## src/rtl/mem_arbiter_if.sv

```systemverilog
// -----------------------------------------------------------------------------
// mem_arbiter_if
// Bus between the two-requester arbiter and the shared memory.
//   mem_req        : access request to the memory (arbiter -> memory)
//   mem_r_w_type   : 0 = read, 1 = write              (arbiter -> memory)
//   mem_addr       : 10-bit byte address              (arbiter -> memory)
//   mem_write_data : 32-bit write data                (arbiter -> memory)
//   mem_read_data  : 32-bit read data, valid with mem_done (memory -> arbiter)
//   mem_done       : access completion                (memory -> arbiter)
// Modports: master = arbiter side, slave = memory side.
// -----------------------------------------------------------------------------
interface mem_arbiter_if;
  logic        mem_req;
  logic        mem_r_w_type;
  logic [9:0]  mem_addr;
  logic [31:0] mem_write_data;
  logic [31:0] mem_read_data;
  logic        mem_done;

  modport master (
    output mem_req,
    output mem_r_w_type,
    output mem_addr,
    output mem_write_data,
    input  mem_read_data,
    input  mem_done
  );

  modport slave (
    input  mem_req,
    input  mem_r_w_type,
    input  mem_addr,
    input  mem_write_data,
    output mem_read_data,
    output mem_done
  );
endinterface

```

## src/rtl/mem_arbiter.sv

```systemverilog
// -----------------------------------------------------------------------------
// mem_arbiter
// Arbitrates two requesters onto one shared memory. A three-state FSM
// (IDLE -> BUSY -> RESP) grants one requester, latches its command into the
// mem_* registers, waits for mem_done, then pulses that requester's done.
// Ties are broken round-robin using the last granted requester.
//
// Configuration macro:
//   MEM_ARB_FIXED_PRIO_EN : when defined, requester 0 always wins a tie.
//
// Ports:
//   clk                       : rising-edge clock
//   reset                     : synchronous, active-high reset
//   req0 / req1               : requests, held until their done pulse
//   r_w_type0 / r_w_type1     : 0 = read, 1 = write
//   addr0 / addr1             : 10-bit byte address
//   write_data0 / write_data1 : 32-bit write data
//   read_data0 / read_data1   : registered read result per requester
//   done0 / done1             : one-cycle completion pulse per requester
//   busy                      : high while in BUSY or RESP
//   mem_bus                   : memory bus (master side)
// -----------------------------------------------------------------------------
module mem_arbiter (
  input  logic                 clk,
  input  logic                 reset,
  input  logic                 req0,
  input  logic                 req1,
  input  logic                 r_w_type0,
  input  logic                 r_w_type1,
  input  logic [9:0]           addr0,
  input  logic [9:0]           addr1,
  input  logic [31:0]          write_data0,
  input  logic [31:0]          write_data1,
  output logic [31:0]          read_data0,
  output logic [31:0]          read_data1,
  output logic                 done0,
  output logic                 done1,
  output logic                 busy,
  mem_arbiter_if.master        mem_bus
);

  localparam logic [1:0] IDLE = 2'd0;
  localparam logic [1:0] BUSY = 2'd1;
  localparam logic [1:0] RESP = 2'd2;

  logic [1:0]  state_r;
  logic        last_grant_r;
  logic        grant_r;
  logic        mem_req_r;
  logic        mem_r_w_type_r;
  logic [9:0]  mem_addr_r;
  logic [31:0] mem_write_data_r;
  logic [31:0] read_data0_r;
  logic [31:0] read_data1_r;
  logic        done0_r;
  logic        done1_r;
  logic        busy_r;
  logic        req_any_s;
  logic        grant_sel_s;

  // Arbitration: pick the requester to grant if the FSM is in IDLE.
  always_comb begin
    req_any_s   = req0 | req1;
    grant_sel_s = 1'b0;
    if (req0 && req1) begin
`ifdef MEM_ARB_FIXED_PRIO_EN
      grant_sel_s = 1'b0;
`else
      // Grant whoever was not served last; last_grant resets to 1 so
      // requester 0 wins the first tie.
      grant_sel_s = ~last_grant_r;
`endif
    end else if (req1) begin
      grant_sel_s = 1'b1;
    end else begin
      grant_sel_s = 1'b0;
    end
  end

  // FSM, command latches, read-data capture and done pulses.
  always_ff @(posedge clk) begin
    if (reset) begin
      state_r          <= IDLE;
      last_grant_r     <= 1'b1;
      grant_r          <= 1'b0;
      mem_req_r        <= 1'b0;
      mem_r_w_type_r   <= 1'b0;
      mem_addr_r       <= 10'h000;
      mem_write_data_r <= 32'h0000_0000;
      read_data0_r     <= 32'h0000_0000;
      read_data1_r     <= 32'h0000_0000;
      done0_r          <= 1'b0;
      done1_r          <= 1'b0;
      busy_r           <= 1'b0;
    end else begin
      case (state_r)
        IDLE: begin
          done0_r <= 1'b0;
          done1_r <= 1'b0;
          if (req_any_s) begin
            // Requester inputs are only looked at here; BUSY works
            // purely from the latched copies.
            grant_r          <= grant_sel_s;
            mem_req_r        <= 1'b1;
            busy_r           <= 1'b1;
            state_r          <= BUSY;
            mem_r_w_type_r   <= grant_sel_s ? r_w_type1   : r_w_type0;
            mem_addr_r       <= grant_sel_s ? addr1       : addr0;
            mem_write_data_r <= grant_sel_s ? write_data1 : write_data0;
          end else begin
            mem_req_r <= 1'b0;
            busy_r    <= 1'b0;
          end
        end
        BUSY: begin
          if (mem_bus.mem_done) begin
            state_r   <= RESP;
            mem_req_r <= 1'b0;
            if (grant_r) begin
              done1_r <= 1'b1;
            end else begin
              done0_r <= 1'b1;
            end
            // Only reads update the requester's read register.
            if (!mem_r_w_type_r) begin
              if (grant_r) begin
                read_data1_r <= mem_bus.mem_read_data;
              end else begin
                read_data0_r <= mem_bus.mem_read_data;
              end
            end
          end
        end
        RESP: begin
          done0_r      <= 1'b0;
          done1_r      <= 1'b0;
          busy_r       <= 1'b0;
          mem_req_r    <= 1'b0;
          last_grant_r <= grant_r;
          state_r      <= IDLE;
        end
        default: begin
          state_r   <= IDLE;
          mem_req_r <= 1'b0;
          busy_r    <= 1'b0;
          done0_r   <= 1'b0;
          done1_r   <= 1'b0;
        end
      endcase
    end
  end

  assign read_data0             = read_data0_r;
  assign read_data1             = read_data1_r;
  assign done0                  = done0_r;
  assign done1                  = done1_r;
  assign busy                   = busy_r;
  assign mem_bus.mem_req        = mem_req_r;
  assign mem_bus.mem_r_w_type   = mem_r_w_type_r;
  assign mem_bus.mem_addr       = mem_addr_r;
  assign mem_bus.mem_write_data = mem_write_data_r;

endmodule

```

## src/flat_wrapper.sv

```systemverilog
// flat-port wrapper written by rule: the top's interface ports become plain ports
module mem_arbiter_flat 
  (clk, reset, req0, req1, r_w_type0, r_w_type1, addr0, addr1, write_data0, write_data1, read_data0, read_data1, done0, done1, busy, mem_bus_mem_req, mem_bus_mem_r_w_type, mem_bus_mem_addr, mem_bus_mem_write_data, mem_bus_mem_read_data, mem_bus_mem_done);
  mem_arbiter_if mem_bus_i ();
  input  logic clk;
  input  logic reset;
  input  logic req0;
  input  logic req1;
  input  logic r_w_type0;
  input  logic r_w_type1;
  input  logic [9:0] addr0;
  input  logic [9:0] addr1;
  input  logic [31:0] write_data0;
  input  logic [31:0] write_data1;
  output logic [31:0] read_data0;
  output logic [31:0] read_data1;
  output logic done0;
  output logic done1;
  output logic busy;
  output wire logic [$bits(mem_bus_i.mem_req)-1:0] mem_bus_mem_req;
  output wire logic [$bits(mem_bus_i.mem_r_w_type)-1:0] mem_bus_mem_r_w_type;
  output wire logic [$bits(mem_bus_i.mem_addr)-1:0] mem_bus_mem_addr;
  output wire logic [$bits(mem_bus_i.mem_write_data)-1:0] mem_bus_mem_write_data;
  input wire logic [$bits(mem_bus_i.mem_read_data)-1:0] mem_bus_mem_read_data;
  input wire logic [$bits(mem_bus_i.mem_done)-1:0] mem_bus_mem_done;
  assign mem_bus_mem_req = mem_bus_i.mem_req;
  assign mem_bus_mem_r_w_type = mem_bus_i.mem_r_w_type;
  assign mem_bus_mem_addr = mem_bus_i.mem_addr;
  assign mem_bus_mem_write_data = mem_bus_i.mem_write_data;
  assign mem_bus_i.mem_read_data = mem_bus_mem_read_data;
  assign mem_bus_i.mem_done = mem_bus_mem_done;
  mem_arbiter u_core (.clk(clk), .reset(reset), .req0(req0), .req1(req1), .r_w_type0(r_w_type0), .r_w_type1(r_w_type1), .addr0(addr0), .addr1(addr1), .write_data0(write_data0), .write_data1(write_data1), .read_data0(read_data0), .read_data1(read_data1), .done0(done0), .done1(done1), .busy(busy), .mem_bus(mem_bus_i));
endmodule
```

## config.mk

```make
export PLATFORM = asap7
export DESIGN_NAME = mem_arbiter_flat
export DESIGN_NICKNAME = d
export VERILOG_FILES = /design/src/rtl/mem_arbiter_if.sv /design/src/rtl/mem_arbiter.sv /design/src/flat_wrapper.sv
export SDC_FILE = /design/constraint.sdc
export NUM_CORES = 1
export LEC_CHECK = 0
export BUFFER_PORTS_ARGS = -buffer_cell BUFx4_ASAP7_75t_R
export CORE_ASPECT_RATIO = 0.5
export CORE_UTILIZATION = 45
export CORNER = BC
export CTS_CLUSTER_DIAMETER = 40
export DETAILED_ROUTE_END_ITERATION = 6
export PLACE_DENSITY = 0.8
export SYNTH_ARGS = -nofsm -noshare
export SYNTH_HDL_FRONTEND = slang
export SYNTH_SLANG_ARGS = --single-unit
```

## constraint.sdc

```tcl
# times in ps, capacitances in fF
create_clock -name clk -period 245 [get_ports clk]
set_input_delay 61.25 -clock clk [delete_from_list [all_inputs] [get_ports clk]]
set_output_delay 61.25 -clock clk [all_outputs]
set_load 5 [all_outputs]
```

==> results.sh <==
export IMPL_critical_path_max_stage_delay_ps=43
export IMPL_post_synth_instance_area_um2=74.9
export IMPL_diodes=0
export IMPL_number_of_placement_rows=33
export IMPL_ys_warnings_count=1
export IMPL_synth_seq_cells=115
export IMPL_synthTopCellsByArea="DFFHQNx1 (45%), OA211x2 (17%), NAND2x1 (13%)"
export IMPL_grt_max_degree=54
export IMPL_cp_data_required_time_ps=184
export IMPL_netlist_top_cell_by_area="DFFHQNx1"
export IMPL_synth_cells=600
export IMPL_first_global_vias=5861
export IMPL_setup_viol_count_final=0
export IMPL_drt_drc_violations_left=0
export IMPL_fmax_ghz=4.98
export IMPL_floorplan_initialDensity=0.462
export IMPL_synth_async_sr_flop_share=0
export IMPL_timing_critical_path_slowest_stage_cell="DFFHQNx1"
export IMPL_clkSinkCount=115
export IMPL_gpl_final_weighted_congestion=0.554
export IMPL_cts_setup_buffers=0
export IMPL_cts_inserted_buffers=17
export IMPL_global_route_wire_length_before_repair_um=2700
export IMPL_cts_hold_buf=0
export IMPL_post_route_cells_drive_above_1_share=0.527
export IMPL_hold_violations=0
export IMPL_post_synth_top_count_cell="DFFHQNx1"
export IMPL_xor_and_xnor_area_share_after_synthesis=0
export IMPL_detailedRoute_firstPassIterationCount=4
export IMPL_p_per_area_mw_per_mm2=23100
export IMPL_rsz0062_at_grt="false"
export IMPL_hold_class="in -> reg"
export IMPL_cts_tree="built"
export IMPL_compound_cell_area_share_of_the_yosys_netlist=0.232
export IMPL_worst_pin_slew_ps=97.7
export IMPL_clockPowerShare=0.423
export IMPL_layout_setup_ws_ps=44.1
export IMPL_drt_total_wl_um=1700
export IMPL_fp_dieArea_um2=225
export IMPL_cts_repair_resize_count=0
export IMPL_via_per_inst=6.48
export IMPL_netSwitchingPower_uw=677
export IMPL_period_needed_ps=201
export IMPL_horizontal_extent_of_the_die_um=20.2
export IMPL_critPathArrivalTime_ps=140
export IMPL_share_of_synthesized_cell_area_in_full_adder_half_adder_and_majority_cells=0
export IMPL_clockRootBuffer="BUFx4"
export IMPL_place_port_buffers=233
export IMPL_synthDominantCellAreaShare=0.448
export IMPL_synth_simple_area_share=0.190
export IMPL_drv_slew=0
export IMPL_finalNetCount=943
export IMPL_worstSetupPathType="reg -> out"
export IMPL_synth_comb_area_leader="compound AO/OA/AOI/OAI gates"
export IMPL_worst_skew_pair_late_latency_ps=60
export IMPL_antenna_left=0
export IMPL_drt_wirelength_per_cell_um=1.89
export IMPL_post_layout_nonfiller_instances=899
export IMPL_grt_ovfl_total=0
export IMPL_core_area_um2=162
export IMPL_clk_pin_slew_worst_paths_ps=12
export IMPL_pre_cts_slack_ps=24.5
export IMPL_ys_dominant_reg_cell="DFFHQNx1"
export IMPL_cp_cell_sequence="INVx2, BUFx4"
export IMPL_synth_distinct_cells=22
export IMPL_power_leakage_nw=70.4
export IMPL_layout_worst_path_cycle_share=0.820
export IMPL_p_total_mw=2.41
export IMPL_gr_usage_all_layers=0.0916
export IMPL_p_comb_frac=0.227
export IMPL_vias=5828
export IMPL_placed_cell_count=867
export IMPL_clk_path_buf_depth=2
export IMPL_clock_skew_ps=3.75
export IMPL_seq_pwr_share=0.350
export IMPL_worst_supply_voltage_drop_on_vdd_mv=8.55
export IMPL_cts_htree_levels=4
export IMPL_worst_path_max_fanout=3
export IMPL_syn_num_nets=723
export IMPL_setup_total_negative_slack_ps=0
export IMPL_hpwl_um=1250
export IMPL_detailedRoute_firstIterationViolations=150
export IMPL_synth_yosys_seq_area_share=0.448
export IMPL_run_status="finished, final reports clean"
export IMPL_avgSynthCellArea_um2=0.125
export IMPL_cellInternalPower_mw=1.74
export IMPL_area_growth_synth_to_final_pct=39.7
export IMPL_synth_commonest_cells="DFFHQNx1 (115), INVx1 (113), NAND2x1 (108), OA211x2 (106)"
export IMPL_die_h_um=11.1
export IMPL_max_slew_margin=0.695
export IMPL_critical_path_endpoint_type="primary output"
export IMPL_worstSetupStartpointType="flop"
export IMPL_maxCapViolations=0
export IMPL_power_switching_fraction=0.281
export IMPL_pin_count=234
[cells by family after synthesis]
kind of cell	Yosys count
and+or+nand+nor	162
AOI/OAI and AO/OA	160
DFF	115
buffers and inverters	163
[flip-flops by register name, summed over array words and instances (netlist names), 2 cells and up]
signal,flops
u_core.mem_bus.mem_addr,10
u_core.mem_bus.mem_write_data,32
u_core.read_data0,32
u_core.read_data1,32
u_core.state_r,2
[metal layers]
metal | part of all wire | vias to the layer above | GRT usage | routed length, µm
M1 | - | 2368 | - | -
M2 | 0.35 | 2934 | 0.175 | 589
M3 | 0.46 | 335 | 0.177 | 777
M4 | 0.082 | 187 | 0.0383 | 140
M5 | 0.11 | 4 | 0.0622 | 189
M6 | 0 | 0 | 0 | 0
M7 | 0 | - | 0 | 0
[area by class of cell]
type / instances / area (µm²)
timing repair buffer: 246 / 25.3
clock buffer: 22 / 5.19
sequential: 115 / 33.5
inverter: 118 / 5.23
clock inverter: 10 / 1.79
multi-input combinational: 322 / 31.7
tap: 66 / 1.92
fill: 833 / 57.5
[cell usage in the layout (no fill, tap or decap), types with 6 or more instances in the layout]
master	synthesis	layout
INVx1	113	113
AO21x1	44	44
DFFHQNx1	115	115
BUFx6f	4	7
NAND2x1	108	108
BUFx4	0	234
AND2x2	44	44
OA211x2	106	106
BUFx3	13	6
BUFx10	0	16
[critical path: cells and delay by family, from the launching register on]
| kind | cells | cell delay (ps) |
|---|---|---|
| DFF | 1 | 43 |
| buffers and inverters | 2 | 34 |
[final timing paths]
check | startpoint | endpoint | slack, ps | cells after the start
worst max-delay path | u_core.mem_bus.mem_r_w_type | mem_bus_mem_r_w_type | 44 | 2
worst min-delay path | mem_bus_mem_done | u_core.state_r[0] | 14 | 2
worst max register to register | u_core.state_r[0] | u_core.mem_bus.mem_r_w_type | 52 | 5
worst min register to register | u_core.busy | u_core.busy | 36 | 1
[power groups by stage]
stage               registers (mW)  clock network (mW)  logic [mW]
floorplan                    0.860                   0       0.366
global placement             0.864                   0       0.544
detailed placement           0.864                   0       0.548
CTS                          0.844                1.03       0.550
global route                 0.847                1.05       0.570
finish                       0.843                1.02       0.549
[per-stage QoR]
step	hold slack (ps)	cell area (µm²)	utilization
floorplan	34.6	74.9	-
global placement	35.8	97.7	0.603
detailed placement	35.7	97.7	0.603
CTS	12.8	105	0.646
global route	11.0	105	0.646
finish	13.7	105	0.646
Power figures use the tool's default switching activity.
